`config.mk`:
```
export PLATFORM = asap7
export DESIGN_NAME = ntt_stage_scheduler
export DESIGN_NICKNAME = d
export VERILOG_FILES = /design/src/rtl/ntt_sched_pkg.sv /design/src/rtl/ntt_wb_delay.sv /design/src/rtl/ntt_stage_scheduler.sv
export SDC_FILE = /design/constraint.sdc
export NUM_CORES = 1
export LEC_CHECK = 0
export CAP_MARGIN = 40
export CORE_UTILIZATION = 30
export CORNER = TC
export DETAILED_ROUTE_END_ITERATION = 8
export DONT_BUFFER_PORTS = 1
export PLACE_DENSITY = 0.46
export SYNTH_ARGS = -nofsm -noshare
export SYNTH_HDL_FRONTEND = slang
export SYNTH_SLANG_ARGS = --single-unit
```
`constraint.sdc`:
```
# times in ps, capacitances in fF
create_clock -name clk -period 350 [get_ports clk]
set_input_delay 70 -clock clk [delete_from_list [all_inputs] [get_ports clk]]
set_output_delay 70 -clock clk [all_outputs]
set_load 0.5 [all_outputs]
```
`src/rtl/ntt_sched_pkg.sv`:
```
// Shared types and helpers for the NTT stage scheduler.
//   sched_state_e : scheduler FSM states
//   bf_addr_t     : {a, b, tw} address triple of one butterfly
//   bf_addr()     : read/twiddle addresses of butterfly k in stage s
`timescale 1ns/1ps

`ifndef INTMUL_DELAY
`define INTMUL_DELAY 3
`endif
`ifndef MODRED_DELAY
`define MODRED_DELAY 2
`endif

package ntt_sched_pkg;

  // Default configuration: transform length, butterfly and RAM latencies.
  localparam int unsigned DEF_RING_SIZE  = 256;
  localparam int unsigned DEF_BF_LATENCY = `INTMUL_DELAY + `MODRED_DELAY;
  localparam int unsigned DEF_RD_LATENCY = 1;
  localparam int unsigned L = $clog2(DEF_RING_SIZE);
  localparam int unsigned D = DEF_RD_LATENCY + DEF_BF_LATENCY;

  // Address fields sized for the largest supported transform.
  localparam int unsigned BF_ADDR_W = 16;

  typedef enum logic [1:0] {
    ST_IDLE  = 2'd0,
    ST_RUN   = 2'd1,
    ST_DRAIN = 2'd2,
    ST_DONE  = 2'd3
  } sched_state_e;

  typedef struct packed {
    logic [BF_ADDR_W-1:0] a;
    logic [BF_ADDR_W-1:0] b;
    logic [BF_ADDR_W-1:0] tw;
  } bf_addr_t;

  // Even/odd leg addresses and twiddle index for butterfly k of stage s
  // in an L-level (l) in-place DIT transform.
  function automatic bf_addr_t bf_addr(input int unsigned l,
                                       input int unsigned s,
                                       input int unsigned k);
    int unsigned len;
    int unsigned grp;
    int unsigned pos;
    int unsigned a;
    bf_addr_t    r;
    len  = 32'd1 << s;
    grp  = k >> s;
    pos  = k & (len - 32'd1);
    a    = (grp << (s + 32'd1)) | pos;
    r.a  = BF_ADDR_W'(a);
    r.b  = BF_ADDR_W'(a + len);
    r.tw = BF_ADDR_W'(pos << (l - 32'd1 - s));
    return r;
  endfunction

endpackage

```
`src/rtl/ntt_wb_delay.sv`:
```
// Write-back delay line: shifts {valid, addr_a, addr_b} by DEPTH cycles so
// the write strobe lines up with the butterfly result.
//   clk, reset           : clock, synchronous active-high clear
//   i_valid, i_addr_a/b  : issue strobe and read addresses
//   o_valid, o_addr_a/b  : same, DEPTH cycles later
`timescale 1ns/1ps

module ntt_wb_delay #(
  parameter int unsigned DEPTH  = 3,
  parameter int unsigned ADDR_W = 8
) (
  input  logic              clk,
  input  logic              reset,
  input  logic              i_valid,
  input  logic [ADDR_W-1:0] i_addr_a,
  input  logic [ADDR_W-1:0] i_addr_b,
  output logic              o_valid,
  output logic [ADDR_W-1:0] o_addr_a,
  output logic [ADDR_W-1:0] o_addr_b
);

  localparam int unsigned EW = 2 * ADDR_W + 1;

  logic [EW-1:0]            w_in;
  logic [DEPTH-1:0][EW-1:0] r_pipe;

  assign w_in = {i_valid, i_addr_a, i_addr_b};

  // Entry 0 is the newest; the oldest entry drives the outputs.
  if (DEPTH == 1) begin : g_one
    always_ff @(posedge clk) begin
      if (reset) r_pipe <= '0;
      else       r_pipe <= w_in;
    end
  end else begin : g_many
    always_ff @(posedge clk) begin
      if (reset) r_pipe <= '0;
      else       r_pipe <= {r_pipe[DEPTH-2:0], w_in};
    end
  end

  assign {o_valid, o_addr_a, o_addr_b} = r_pipe[DEPTH-1];

endmodule

```
`src/rtl/ntt_stage_scheduler.sv`:
```
// Issue sequencer for an in-place radix-2 DIT NTT (bit-reversed input).
// One butterfly per cycle in RUN, a drain gap of RD_LATENCY+BF_LATENCY
// cycles after every stage so reads never overtake pending write-backs.
//   clk, reset          : clock, synchronous active-high reset
//   start               : transform request, honoured only when idle
//   busy, done          : activity flag, one-cycle completion pulse
//   rd_en, rd_addr_a/b  : butterfly issue strobe and operand addresses
//   tw_addr, stage      : twiddle ROM index and stage of the current issue
//   wr_en, wr_addr_a/b  : write-back strobe/addresses aligned to results
`timescale 1ns/1ps

`ifndef INTMUL_DELAY
`define INTMUL_DELAY 3
`endif
`ifndef MODRED_DELAY
`define MODRED_DELAY 2
`endif

module ntt_stage_scheduler
  import ntt_sched_pkg::*;
#(
  parameter int unsigned RING_SIZE  = 256,
  parameter int unsigned BF_LATENCY = `INTMUL_DELAY + `MODRED_DELAY,
  parameter int unsigned RD_LATENCY = 1
) (
  input  logic                                  clk,
  input  logic                                  reset,
  input  logic                                  start,
  output logic                                  busy,
  output logic                                  done,
  output logic                                  rd_en,
  output logic [$clog2(RING_SIZE)-1:0]          rd_addr_a,
  output logic [$clog2(RING_SIZE)-1:0]          rd_addr_b,
  output logic [$clog2(RING_SIZE)-2:0]          tw_addr,
  output logic [$clog2($clog2(RING_SIZE))-1:0]  stage,
  output logic                                  wr_en,
  output logic [$clog2(RING_SIZE)-1:0]          wr_addr_a,
  output logic [$clog2(RING_SIZE)-1:0]          wr_addr_b
);

  localparam int unsigned ADDR_W = $clog2(RING_SIZE);
  localparam int unsigned KW     = ADDR_W - 1;
  localparam int unsigned SW     = $clog2(ADDR_W);
  localparam int unsigned DEPTH  = RD_LATENCY + BF_LATENCY;
  localparam int unsigned DW     = (DEPTH > 1) ? $clog2(DEPTH) : 1;

  localparam logic [KW-1:0] K_LAST = KW'(RING_SIZE / 2 - 1);
  localparam logic [SW-1:0] S_LAST = SW'(ADDR_W - 1);
  localparam logic [DW-1:0] D_LAST = DW'(DEPTH - 1);

  sched_state_e      r_state, w_state;
  logic [KW-1:0]     r_k, w_k;
  logic [SW-1:0]     r_s, w_s;
  logic [DW-1:0]     r_d, w_d;
  logic              r_busy, w_busy;
  logic              r_done, w_done;
  logic              r_rd_en, w_rd_en;
  logic [ADDR_W-1:0] r_rd_a, r_rd_b;
  logic [ADDR_W-2:0] r_tw;
  bf_addr_t          w_bf;
  logic              w_unused_bf;

  // Next state, counters and issue decision; k/s here name the butterfly
  // that will be on the read port in the following cycle.
  always_comb begin
    w_state = r_state;
    w_k     = r_k;
    w_s     = r_s;
    w_d     = r_d;
    w_busy  = 1'b0;
    w_done  = 1'b0;
    w_rd_en = 1'b0;
    unique case (r_state)
      ST_IDLE: begin
        if (start) begin
          w_state = ST_RUN;
          w_k     = '0;
          w_s     = '0;
          w_busy  = 1'b1;
          w_rd_en = 1'b1;
        end
      end
      ST_RUN: begin
        w_busy = 1'b1;
        if (r_k == K_LAST) begin
          w_state = ST_DRAIN;
          w_k     = '0;
          w_d     = '0;
        end else begin
          w_k     = r_k + 1'b1;
          w_rd_en = 1'b1;
        end
      end
      ST_DRAIN: begin
        if (r_d == D_LAST) begin
          if (r_s == S_LAST) begin
            w_state = ST_DONE;
            w_done  = 1'b1;
          end else begin
            w_state = ST_RUN;
            w_s     = r_s + 1'b1;
            w_busy  = 1'b1;
            w_rd_en = 1'b1;
          end
        end else begin
          w_d    = r_d + 1'b1;
          w_busy = 1'b1;
        end
      end
      ST_DONE: begin
        w_state = ST_IDLE;
        w_s     = '0;
      end
      default: w_state = ST_IDLE;
    endcase
  end

  assign w_bf        = bf_addr(ADDR_W, 32'(w_s), 32'(w_k));
  assign w_unused_bf = ^w_bf;

  // State, counters and registered issue-side outputs.
  always_ff @(posedge clk) begin
    if (reset) begin
      r_state <= ST_IDLE;
      r_k     <= '0;
      r_s     <= '0;
      r_d     <= '0;
      r_busy  <= 1'b0;
      r_done  <= 1'b0;
      r_rd_en <= 1'b0;
      r_rd_a  <= '0;
      r_rd_b  <= '0;
      r_tw    <= '0;
    end else begin
      r_state <= w_state;
      r_k     <= w_k;
      r_s     <= w_s;
      r_d     <= w_d;
      r_busy  <= w_busy;
      r_done  <= w_done;
      r_rd_en <= w_rd_en;
      if (w_rd_en) begin
        r_rd_a <= ADDR_W'(w_bf.a);
        r_rd_b <= ADDR_W'(w_bf.b);
        r_tw   <= (ADDR_W - 1)'(w_bf.tw);
      end
    end
  end

  // Write-back strobes trail the issue by the full read+butterfly latency.
  ntt_wb_delay #(
    .DEPTH  (DEPTH),
    .ADDR_W (ADDR_W)
  ) u_wb_delay (
    .clk      (clk),
    .reset    (reset),
    .i_valid  (r_rd_en),
    .i_addr_a (r_rd_a),
    .i_addr_b (r_rd_b),
    .o_valid  (wr_en),
    .o_addr_a (wr_addr_a),
    .o_addr_b (wr_addr_b)
  );

  assign busy      = r_busy;
  assign done      = r_done;
  assign rd_en     = r_rd_en;
  assign rd_addr_a = r_rd_a;
  assign rd_addr_b = r_rd_b;
  assign tw_addr   = r_tw;
  assign stage     = r_s;

endmodule

```
Word-level counts from Yosys, hierarchy flattened. Index checks and enable logic that the tools add are counted.

$mul: 0. Add/sub/neg operators: 7. Eq/ne operators: 10. Reductions and logical operators: 5. Shifts and indexed selects: 4. Magnitude comparators: 0. Bitwise logic cells: 4. Divide/modulo/power cells: 0. Muxes and demuxes: 23.

Operator list (count): AND 7 x 32 -> 32 bit (1); left shift 1 x 3 -> 32 bit (first input constant) (1); left shift 32 x 32 -> 7 bit (1); left shift 32 x 4 -> 8 bit (1); right shift 7 x 3 -> 32 bit (1); subtractor 32 x 1 -> 32 bit (second input constant) (1); 2-to-1 mux 3 bit (5); 2-to-1 mux 7 bit (2); one-hot mux 7 bit (2 select lines) (1); one-hot mux 3 bit (3 select lines) (1); adder 8 bit (1); 2-to-1 mux 2 bit (4); != test 2 bit (second input constant) (4); bitwise OR 8 bit (1); one-hot mux 2 bit (4 select lines) (1); adder 7 x 1 -> 7 bit (second input constant) (1); == test 7 bit (second input constant) (1); adder 3 x 1 -> 3 bit (second input constant) (2); == test 3 bit (second input constant) (2); 2-to-1 mux 1 bit (6); one-hot mux 1 bit (3 select lines) (2); one-hot mux 3 bit (2 select lines) (1); AND reduction 3 bit (2); adder 3 x 1 -> 4 bit (second input constant) (1); 7 further kinds (9).

Output and inout bits: 46. RAM bits: 0. Register bits after elaboration: 143. Memories: 0. Memory bits (read-only): 0. Bits in latches: 0. Logic and storage cells: 69.

Depth between registers and ports, before layout. Gate-level depths: netlist (run 1).

Word-level depth: 9. Depth in mapped cells: 11. Gate-level depth less buffers: 8.

Modules after synthesis. From an unflattened synthesis (run 1), not the netlist that was laid out.

Cells, all modules: 593. Area, all modules: 87.524 sq um.

Modules (own cells, without submodules): ntt_wb_delay (cells each 249, instances 1, area each 45.635 sq um, seq. area each 29.743 sq um); ntt_stage_scheduler (cells each 344, instances 1, area each 41.888 sq um, seq. area each 11.956 sq um).

Least setup slack after synthesis (run 1). No wires, ideal clock.

Path type: reg-to-reg. From: register r_k[2]. To: register r_rd_b[7] (netlist: rd_addr_b[7]). Slack: -16.7 ps. Buffers on the path: 1. Library setup time: 17.6 ps. Arrival time: 349.2 ps. Stages on the path, launching flop included: 10. Path through: DFFHQNx1 > NOR3x1 > OR3x4 > AO22x2 > BUFx6f > OR3x1 > OA211x2 > AOI211x1 > OA211x2 > OA21x2.

Cells in the longest elaborated chain, start to end: 7. Elaborated cells between the ends (all ways): 12. Classes of those cells: 2 x add/sub; 1 x eq/ne; 2 x shift; 5 x mux; 2 x bitwise.

Ends and longest elaborated chain: from (decl) (RTL line ntt_stage_scheduler.sv:52) `logic [KW-1:0] r_k, w_k;`; from (signal assigned) (RTL line ntt_stage_scheduler.sv:136) `r_k <= w_k;`; adder 7 x 1 -> 7 bit / == test 7 bit (equally long branches) (RTL line ntt_stage_scheduler.sv:90, ntt_stage_scheduler.sv:85); 2-to-1 mux 7 bit (RTL line ntt_stage_scheduler.sv:85) `if (r_k == K_LAST) begin`; one-hot mux 7 bit (2 select lines) (RTL line ntt_stage_scheduler.sv:73) `unique case (r_state)`; right shift 7 x 3 -> 32 bit (RTL line ntt_sched_pkg.sv:50) `grp = k >> s;`; left shift 32 x 4 -> 8 bit (RTL line ntt_sched_pkg.sv:52) `a = (grp << (s + 32'd1)) | pos;`; bitwise OR 8 bit (RTL line ntt_sched_pkg.sv:52); adder 8 bit (RTL line ntt_sched_pkg.sv:54) `r.b = BF_ADDR_W'(a + len);`; to (signal assigned) (RTL line ntt_stage_scheduler.sv:144) `r_rd_b <= ADDR_W'(w_bf.b);`; to (decl) (RTL line ntt_stage_scheduler.sv:58) `logic [ADDR_W-1:0] r_rd_a, r_rd_b;`.

Several ways; a longest one is shown, not always the timed one. A chain may end at the register's enable or synchronous reset.

Worst setup path in the final report (run 1).
From: register r_state[0]. To: register r_rd_a[5] (netlist: rd_addr_a[5]).

Cells in the longest elaborated chain, start to end: 6. Elaborated cells between the ends (all ways): 14. Classes of those cells: 2 x add/sub; 3 x eq/ne; 3 x shift; 3 x mux; 2 x bitwise; 1 x reduce/logical.

Ends and longest elaborated chain: from (decl) (RTL line ntt_stage_scheduler.sv:51) `sched_state_e r_state, w_state;`; from (signal assigned) (RTL line ntt_stage_scheduler.sv:135) `r_state <= w_state;`; == test 2 bit / logical NOT 2 bit (equally long branches) (RTL line ntt_stage_scheduler.sv:73); one-hot mux 3 bit (3 select lines) (RTL line ntt_stage_scheduler.sv:73); left shift 1 x 3 -> 32 bit (RTL line ntt_sched_pkg.sv:49) `len = 32'd1 << s;`; subtractor 32 x 1 -> 32 bit (RTL line ntt_sched_pkg.sv:51) `pos = k & (len - 32'd1);`; AND 7 x 32 -> 32 bit (RTL line ntt_sched_pkg.sv:51); bitwise OR 8 bit (RTL line ntt_sched_pkg.sv:52); to (signal assigned) (RTL line ntt_stage_scheduler.sv:143) `r_rd_a <= ADDR_W'(w_bf.a);`; to (decl) (RTL line ntt_stage_scheduler.sv:58).

Several ways; a longest one is shown, not always the timed one.

==> results of run 1 <==
stage by stage:
| step | setup slack [ps] | TNS, ps |
|---|---|---|
| after floorplan | -9.11 | -43.8 |
| after global placement | -22.3 | -218 |
| after detailed placement | -26.5 | -271 |
| after CTS | -19.3 | -166 |
| after global routing | -30.9 | -326 |
| final | -21.3 | -210 |
sequential cells by signal (all words and copies together) (netlist names), 2 cells and up:
name	count
u_wb_delay.r_pipe	85
u_wb_delay.o_addr_a	8
tw_addr	7
r_state	2
rd_addr_b	8
r_d	3
r_k	7
stage	3
rd_addr_a	8
u_wb_delay.o_addr_b	8
cells by family (layout without fill, tap and decap cells):
family | after synthesis | in the layout | synth area share, %
adder cells (fa/ha/maj) | 1 | 1 | 0.159
flip-flops | 143 | 143 | 50.6
AND/OR/NAND/NOR | 214 | 214 | 24.2
AO/OA/AOI/OAI | 110 | 110 | 16.2
buffers and inverters | 111 | 181 | 8.83
worst max path at each step:
stage | start | end | slack, ps | cells after the start
after floorplan | r_k[1]$_SDFF_PP0_ | rd_addr_b[7]$_SDFFE_PP0P_ | -9 | 9
after global placement | r_state[0]$_SDFFE_PP0P_ | rd_addr_b[7]$_SDFFE_PP0P_ | -22 | 8
after detailed placement | r_state[0]$_SDFFE_PP0P_ | rd_addr_b[7]$_SDFFE_PP0P_ | -26 | 8
after CTS | r_state[0]$_SDFFE_PP0P_ | rd_addr_b[7]$_SDFFE_PP0P_ | -19 | 8
after global routing | r_state[0]$_SDFFE_PP0P_ | rd_addr_b[5]$_SDFFE_PP0P_ | -31 | 8
final | r_state[0]$_SDFFE_PP0P_ | rd_addr_a[5]$_SDFFE_PP0P_ | -21 | 8
power groups by stage:
| stage | registers (uW) | clock network [uW] | logic, uW |
|---|---|---|---|
| after floorplan | 542 | 0 | 85.7 |
| after global placement | 545 | 0 | 93.6 |
| after detailed placement | 545 | 0 | 93.7 |
| after CTS | 528 | 554 | 96.2 |
| after global routing | 528 | 570 | 105 |
| final | 528 | 546 | 99.2 |
what timing repair did:
item	CTS	global route
gates cloned	0	1
setup endpoints to repair	20	21
pin swaps	16	9
setup buffers	5	18
hold buffers	0	0
gates resized for setup	10	13
cell usage after synthesis (2+ instances only):
cell,n
AO21x1,28
OAI21x1,6
AND2x4,2
NOR2x1,121
OR4x1,7
BUFx4f,3
OR2x2,5
AOI21x1,9
OR2x6,2
AND2x2,11
DFFHQNx1,143
AOI211x1,11
BUFx2,36
NOR3x1,2
AO21x2,3
OA21x2,17
OR5x1,5
OA22x2,6
OR3x1,16
AOI221x1,4
BUFx6f,7
INVx1,60
AND3x1,24
OA211x2,17
NAND2x2,2
OAI22x1,3
NAND2x1,13
per-layer routing:
metal	share of wire [%]	wire length (microns)	up-vias	track usage (%)
M1	-	-	1993	-
M2	40	588	2624	10.7
M3	52	759	190	11.0
M4	5.6	82	40	2.08
M5	2.7	39	0	1.50
M6	0	0	0	0
M7	0	0	-	0
cell type report:
| class | count | share of cell area (%) |
|---|---|---|
| Clock buffer | 20 | 4.77 |
| Clock inverter | 12 | 3.18 |
| Inverter | 62 | 2.90 |
| Multi-Input combinational cell | 325 | 34.5 |
| Sequential cell | 143 | 42.5 |
| Tap cell | 122 | 3.63 |
| Timing Repair Buffer | 87 | 8.53 |
cell usage in the layout (no fill, tap or decap), types with 2 or more instances in the layout:
cell          netlist  layout
AND2x2             11       8
AOI21x1             9       9
NOR3x1              2       2
CKINVDCx6p67        0       4
BUFx10              0      16
OA22x2              6       6
AO21x2              3       5
AND2x4              2       5
AND3x1             24      24
OAI21x1             6       6
INVx8               1       2
CKINVDCx5p33        0       3
OR3x1              16      16
NOR2x1            121     119
OR5x1               5       5
OA21x2             17      17
OR4x1               7       7
DFFHQNx2            0       3
AOI221x1            4       4
BUFx24              0       3
NAND2x2             2       3
OR2x2               5       5
BUFx3               1      75
NAND2x1            13      12
BUFx4f              3       2
INVx1              60      59
OA211x2            17      17
BUFx6f              7       9
OAI22x1             3       3
INVx2               1       2
NOR2x2              0       2
AOI211x1           11      11
DFFHQNx1          143     140
OR2x6               2       2
AO21x1             28      26
==> impl_metrics.json, run 1 <==
{
  "htree_levels": 4,
  "finish.utilization_pct": 36.1,
  "final_layout_size_suffix_gt1_share_pct": 31.4,
  "synth_cell_types": 43,
  "ys_seq_elements": 143,
  "max-cap-violations": 0,
  "io_pins": 49,
  "yosys_warnings": 1,
  "async_reset_ff_share_pct": 0,
  "power.density_nw_per_um2": 12000,
  "syn-num-nets": 582,
  "fin_crit_ps": 371,
  "reg2reg_setup_slack_ps": -21,
  "regArea_sq_um": 41.7,
  "worst-setup-path-type": "register to register",
  "netSwitchingPower_uw": 299,
  "worstHoldStart": "reset",
  "yosysTopAreaCell": "DFFHQNx1",
  "design_area_sq_um": 98.1,
  "maxSlewHeadroom_pct": 16.7,
  "wire_per_inst_microns": 1.91,
  "fillers": 1195,
  "reg2regPathDepth": 8,
  "hpwl_microns": 1020,
  "ys_seq_area_share_pct": 50.6,
  "cts_buffer_depth": 2,
  "multi_input_area_sq_um": 33.8,
  "start_util_pct": 30.3,
  "nets": 639,
  "final_cell_count_no_fill": 771,
  "grt_start_max_net_pins": 125,
  "crit_path_max_fanout": 8,
  "outcome": "complete, but fails checks",
  "hold_slack_ps": 6.57,
  "grt_pass1_vias": 4397,
  "place_inst": 716,
  "critPathSlowestCell": "DFFHQNx2",
  "cts_tree": "built",
  "rr_endpoint": "rd_addr_a[5]$_SDFFE_PP0P_",
  "core_area_sq_um": 272,
  "area_growth_pct": 19.1,
  "power_frac_seq_pct": 45.0,
  "cpLargestDelayFamily": "compound AO/OA/AOI/OAI gates",
  "worstPathArrival_ps": 434,
  "grt_first_pass_wirelength_microns": 2230,
  "numPortBuffers": 0,
  "syn_area_per_cell_sq_um": 0.142,
  "intPower_uw": 874,
  "worstPathRequired_ps": 412,
  "cp-end-kind": "register",
  "yosysTopAreaCellShare_pct": 50.6,
  "setup_violations": 14,
  "hp-class": "input pin to register",
  "path_buf_inv": 1,
  "ant_nets": 0,
  "worst_slew_pin_slew_ps": 267,
  "rsz0062_at_grt": "yes",
  "clk_latency_ps": 84,
  "routed_wl_microns": 1470,
  "fp.dieW_microns": 18.6,
  "synth_ff_type": "DFFHQNx1",
  "combPwrFrac_pct": 8.5,
  "slew_violations": 0,
  "ys_top_cells_by_area": "DFFHQNx1, NOR2x1, BUFx2",
  "dr.pass1.iters": 4,
  "reg2reg_from": "r_state[0]$_SDFFE_PP0P_",
  "clock-sinks": 143,
  "clock_skew_ps": 6.09,
  "worstSetupStartpointType": "register",
  "grt.total_usage_pct": 5.19,
  "gp_congestion": 0.555,
  "cts_buffers": 17,
  "row_count": 61,
  "failed_checks": "setup timing",
  "switching_share_pct": 25.5,
  "hold_viol": 0,
  "finalPower_uw": 1170,
  "slowest_delay_ps": 77,
  "grt.overflow.total": 0,
  "cp_cell_sequence": "BUFx6f -> OR3x4 -> AO22x2 -> OR3x1 -> OA211x2 -> AOI211x1 -> AOI211x1 -> AOI221x1",
  "synthCells": 579,
  "hold_end": "r_d[1]$_SDFFE_PP0P_",
  "clk_pin_slew_ps": 18,
  "syn_area_sq_um": 82.4,
  "max_freq_ghz": 2.69,
  "power_frac_clock_pct": 46.6,
  "die_y_microns": 18.6,
  "drcViolationCount": 0,
  "hold_depth": 1,
  "die_area_sq_um": 345,
  "setup_slack_ps": -21.3,
  "antenna_cells": 0,
  "dr.first_iter.drc_count": 93,
  "place_area_sq_um": 87.4,
  "peakVddDrop_uv": 5920,
  "power_leakage_uw": 0.0934,
  "via_count": 4847,
  "fin_crit_sh_pct": 106,
  "via_per_inst": 6.29,
  "cts-root-buf": "BUFx4",
  "crit_path_frequent_cell": "AOI211x1"
}
(Power assumes the default switching activity.)
==> run 2: changes to the inputs <==
--- a/config.mk
+++ b/config.mk
@@ -10,7 +10,7 @@
 export CORNER = TC
 export DETAILED_ROUTE_END_ITERATION = 8
 export DONT_BUFFER_PORTS = 1
-export PLACE_DENSITY = 0.46
+export PLACE_DENSITY = 0.44
 export SYNTH_ARGS = -nofsm -noshare
 export SYNTH_HDL_FRONTEND = slang
 export SYNTH_SLANG_ARGS = --single-unit
==> constraint.sdc (replaced) <==
# times in ps, capacitances in fF
create_clock -name clk -period 380 [get_ports clk]
set_input_delay 76 -clock clk [delete_from_list [all_inputs] [get_ports clk]]
set_output_delay 76 -clock clk [all_outputs]
set_load 0.5 [all_outputs]
==> impl_metrics.json, run 2 (synthesis results as in run 1) <==
{
  "fin_crit_ps": 373,
  "finalPower_uw": 1030,
  "grt.total_usage_pct": 5.28,
  "fp.dieW_microns": 18.6,
  "outcome": "finished, final reports clean",
  "grt_start_max_net_pins": 71,
  "clock_skew_ps": 6.40,
  "place_area_sq_um": 84.6,
  "max_freq_ghz": 2.68,
  "power_leakage_uw": 0.0832,
  "power.density_nw_per_um2": 11100,
  "die_area_sq_um": 345,
  "numPortBuffers": 0,
  "maxSlewHeadroom_pct": 46.4,
  "hpwl_microns": 966,
  "peakVddDrop_uv": 4080,
  "ant_nets": 0,
  "nets": 604,
  "clock-sinks": 143,
  "cts-root-buf": "BUFx4",
  "area_growth_pct": 12.8,
  "max-cap-violations": 0,
  "clk_latency_ps": 85,
  "worst-setup-path-type": "register to register",
  "worst_slew_pin_slew_ps": 172,
  "cts_buffers": 17,
  "reg2reg_from": "r_state[1]$_SDFFE_PP0P_",
  "clk_pin_slew_ps": 18,
  "io_pins": 49,
  "hp-class": "input pin to register",
  "place_inst": 686,
  "hold_viol": 0,
  "worstSetupStartpointType": "register",
  "worstHoldStart": "reset",
  "final_cell_count_no_fill": 736,
  "wire_per_inst_microns": 2.01,
  "rsz0062_at_grt": "yes",
  "cp-startpoint": "r_state[1]$_SDFFE_PP0P_",
  "cts_tree": "built",
  "fin_setup_tns_ps": 0,
  "worstPathArrival_ps": 442,
  "antenna_cells": 0,
  "dr.pass1.iters": 4,
  "gp_congestion": 0.563,
  "final_layout_size_suffix_gt1_share_pct": 26.7,
  "mostFrequentLayoutCell": "DFFHQNx1",
  "htree_levels": 4,
  "drcViolationCount": 0,
  "row_count": 61,
  "start_util_pct": 30.3,
  "setup_violations": 0,
  "final_cell_mix": "DFFHQNx1, NOR2x1, INVx1",
  "core_area_sq_um": 272,
  "fillers": 1189,
  "cp-end-kind": "register",
  "via_per_inst": 6.40,
  "fin_crit_sh_pct": 98.2,
  "worstPathRequired_ps": 449,
  "die_y_microns": 18.6,
  "grt.overflow.total": 0,
  "grt_pass1_vias": 4342,
  "design_area_sq_um": 93.0,
  "via_count": 4708,
  "slew_violations": 0,
  "regMostFlops": "u_wb_delay.r_pipe",
  "cts_buffer_depth": 2,
  "largest_reg_flops": 85,
  "crit_path_max_fanout": 8,
  "routed_wl_microns": 1480,
  "grt_first_pass_wirelength_microns": 2280,
  "finish.utilization_pct": 34.2,
  "dr.first_iter.drc_count": 78
}
==> run 2: where the power goes <==
part / switching (uW) / leakage [uW] / total (uW) / internal, uW
combinational: 52.2 / 0.0436 / 89.2 / 37.0
sequential: 13.1 / 0.0317 / 487 / 474
clock: 204 / 0.00791 / 452 / 247
total: 270 / 0.0832 / 1030 / 758
==> run 2: layout make-up <==
type	instances	area, sq um	share of cell area [%]
multi-input combinational	325	33.5	36.0
timing repair buffer	52	4.78	5.14
inverter	62	2.84	3.06
tap	122	3.56	3.83
clock buffer	20	4.13	4.44
sequential	143	41.8	44.9
clock inverter	12	2.39	2.57
==> run 2: metal layers <==
layer | track usage, % | wire, microns | vias up
M5 | 1.54 | 36 | 0
M1 | - | - | 1923
M7 | 0 | 0 | -
M4 | 1.95 | 100 | 36
M2 | 11.3 | 585 | 2539
M6 | 0 | 0 | 0
M3 | 11.0 | 758 | 210
==> run 2: through the flow <==
step                setup slack [ps]  hold slack, ps
floorplan                       13.3            48.9
global placement             -0.0171            48.6
detailed placement             -2.02            48.6
CTS                            0.728            1.70
global route                   -4.54            1.71
finish                          6.72            5.25
==> run 2: path summary, 6_finish.rpt <==
kind | slack (ps) | cells after the start | endpoint
max | 7 | 8 | rd_addr_b[7]$_SDFFE_PP0P_
min | 5 | 2 | rd_addr_b[7]$_SDFFE_PP0P_
min reg2reg | 43 | 1 | u_wb_delay.r_pipe[54]$_SDFF_PP0_
max reg2reg | 7 | 8 | rd_addr_b[7]$_SDFFE_PP0P_
==> run 2: critical path: stages, from the launching register on <==
cell and delay, ps:
DFFHQNx2 82, OR5x1 61, BUFx3 28, OA22x2 30
AND3x1 20, OA211x2 40, AOI211x1 30, OA211x2 41
OA21x2 23
==> run 2: repair_timing <==
item / in CTS / in global routing
pin swaps: 2 / 10
hold endpoints to repair: 70 / 1
endpoints found under the setup margin: 9 / 14
hold buffers: 5 / 1
setup buffers: 0 / 12
==> run 3: changes to the inputs <==
--- a/config.mk
+++ b/config.mk
@@ -10,7 +10,7 @@
 export CORNER = TC
 export DETAILED_ROUTE_END_ITERATION = 8
 export DONT_BUFFER_PORTS = 1
-export PLACE_DENSITY = 0.44
+export PLACE_DENSITY_LB_ADDON = 0.08
 export SYNTH_ARGS = -nofsm -noshare
 export SYNTH_HDL_FRONTEND = slang
 export SYNTH_SLANG_ARGS = --single-unit
==> impl_metrics.json, run 3 (synthesis results as in run 1) <==
{
  "outcome": "finished, final reports clean",
  "dr.first_iter.drc_count": 58,
  "power_leakage_uw": 0.0821,
  "nets": 593,
  "max-cap-violations": 0,
  "io_pins": 49,
  "grt.total_usage_pct": 5.34,
  "setup_violations": 0,
  "path_buf_inv": 2,
  "clk_pin_slew_ps": 18,
  "start_util_pct": 30.3,
  "fin_setup_tns_ps": 0,
  "die_y_microns": 18.6,
  "final_layout_size_suffix_gt1_share_pct": 24.9,
  "slew_violations": 0,
  "slowest_delay_ps": 77,
  "routed_wl_microns": 1490,
  "via_count": 4555,
  "core_area_sq_um": 272,
  "drcViolationCount": 0,
  "worst_slew_pin_slew_ps": 228,
  "numPortBuffers": 0,
  "fin_crit_sh_pct": 99.1,
  "worst-setup-path-type": "register to register",
  "cts_buffer_depth": 2,
  "mostFrequentLayoutCell": "DFFHQNx1",
  "clk_latency_ps": 88,
  "via_per_inst": 6.28,
  "worstPathArrival_ps": 439,
  "row_count": 61,
  "clock_skew_ps": 9.54,
  "crit_path_max_fanout": 16,
  "final_cell_count_no_fill": 725,
  "largest_reg_flops": 85,
  "die_area_sq_um": 345,
  "area_growth_pct": 12.5,
  "hp-class": "input pin to register",
  "htree_levels": 4,
  "grt_start_max_net_pins": 123,
  "cts_tree": "built",
  "clock-sinks": 143,
  "hpwl_microns": 1040,
  "final_cell_mix": "DFFHQNx1, NOR2x1, INVx1",
  "cts_buffers": 17,
  "hold_viol": 0,
  "hold_slack_ps": 3.88,
  "maxSlewHeadroom_pct": 28.8,
  "dr.pass1.iters": 2,
  "fin_crit_ps": 377,
  "grt.overflow.total": 0,
  "cpLargestDelayFamily": "simple AND/OR/NAND/NOR gates",
  "cts-root-buf": "BUFx4",
  "rsz0062_at_grt": "yes",
  "worstPathRequired_ps": 442,
  "worstSetupStartpointType": "register",
  "finish.utilization_pct": 34.1,
  "fp.dieW_microns": 18.6,
  "power.density_nw_per_um2": 11400,
  "critPathSlowestCell": "DFFHQNx2",
  "cp_cell_sequence": "BUFx6f -> NOR2x1 -> NOR2x1 -> AND2x4 -> BUFx3 -> OA211x2 -> AO21x1 -> AO21x1 -> AOI21x1",
  "grt_first_pass_wirelength_microns": 2280,
  "gp_congestion": 0.522,
  "regMostFlops": "u_wb_delay.r_pipe",
  "place_inst": 691,
  "grt_pass1_vias": 4294,
  "wire_per_inst_microns": 2.05,
  "max_freq_ghz": 2.66,
  "cp-end-kind": "register",
  "ant_nets": 0,
  "antenna_cells": 0,
  "peakVddDrop_uv": 4700
}
==> run 3: changes by cell type in the layout (fill, tap and decap cells not counted), moves of 2 or more <==
cell	delta
BUFx2	-5
BUFx3	-5
DFFHQNx1	+3
DFFHQNx2	-3
INVx3	-2
INVx5	-2
INVx8	+2
==> run 3: power breakdown <==
group | switching (uW) | leakage, uW | total, uW | internal (uW)
Sequential | 12.5 | 0.0316 | 485 | 473
Clock | 226 | 0.00883 | 492 | 266
Combinational | 44.1 | 0.0417 | 80.2 | 36.1
==> run 3: worst register-to-register path: cells and delay by family, from the launching register on <==
kind,cells,stage delay (ps)
AO/OA/AOI/OAI,4,104
flip-flops,1,77
buffers and inverters,2,65
AND/OR/NAND/NOR,3,111
==> run 3: through the flow <==
stage | total power (uW) | instance area [sq um] | setup slack [ps]
after floorplan | 578 | 82.4 | 13.3
after global placement | 583 | 85.1 | 6.51
after detailed placement | 583 | 85.1 | 5.20
after CTS | 1070 | 92.6 | 1.63
after global routing | 1090 | 92.8 | -3.67
final | 1060 | 92.8 | 3.38
==> run 3: final timing paths <==
path	cells past startpoint	to	slack [ps]	startpoint
setup / recovery	9	rd_addr_b[6]$_SDFFE_PP0P_	3	r_state[0]$_SDFFE_PP0P_
hold / removal	1	u_wb_delay.r_pipe[11]$_SDFF_PP0_	4	reset
setup reg to reg	9	rd_addr_b[6]$_SDFFE_PP0P_	3	r_state[0]$_SDFFE_PP0P_
hold reg to reg	1	u_wb_delay.o_addr_a[6]$_SDFF_PP0_	42	u_wb_delay.r_pipe[82]$_SDFF_PP0_
==> run 3: routing by layer <==
layer | up-vias | GRT usage (%) | wire length [microns]
M7 | - | 0 | 0
M6 | 0 | 0 | 0
M5 | 0 | 1.38 | 33
M4 | 40 | 2.09 | 89
M3 | 169 | 10.5 | 720
M2 | 2445 | 12.1 | 643
M1 | 1901 | - | -
==> run 3: repair_timing <==
action                                 CTS  global route
gates resized for setup                  0             1
endpoints found under the hold margin    3             0
hold buffers                             1             0
setup endpoints to repair                0            13
setup buffers                            0             1
==> run 3: layout make-up <==
class                      instances  area, sq um
tap                              122         3.56
sequential                       143         41.7
inverter                          62         2.83
fill                            1192          179
multi-input combinational        325         33.4
timing repair buffer              41         3.81
clock inverter                    13         3.16
clock buffer                      19         4.24
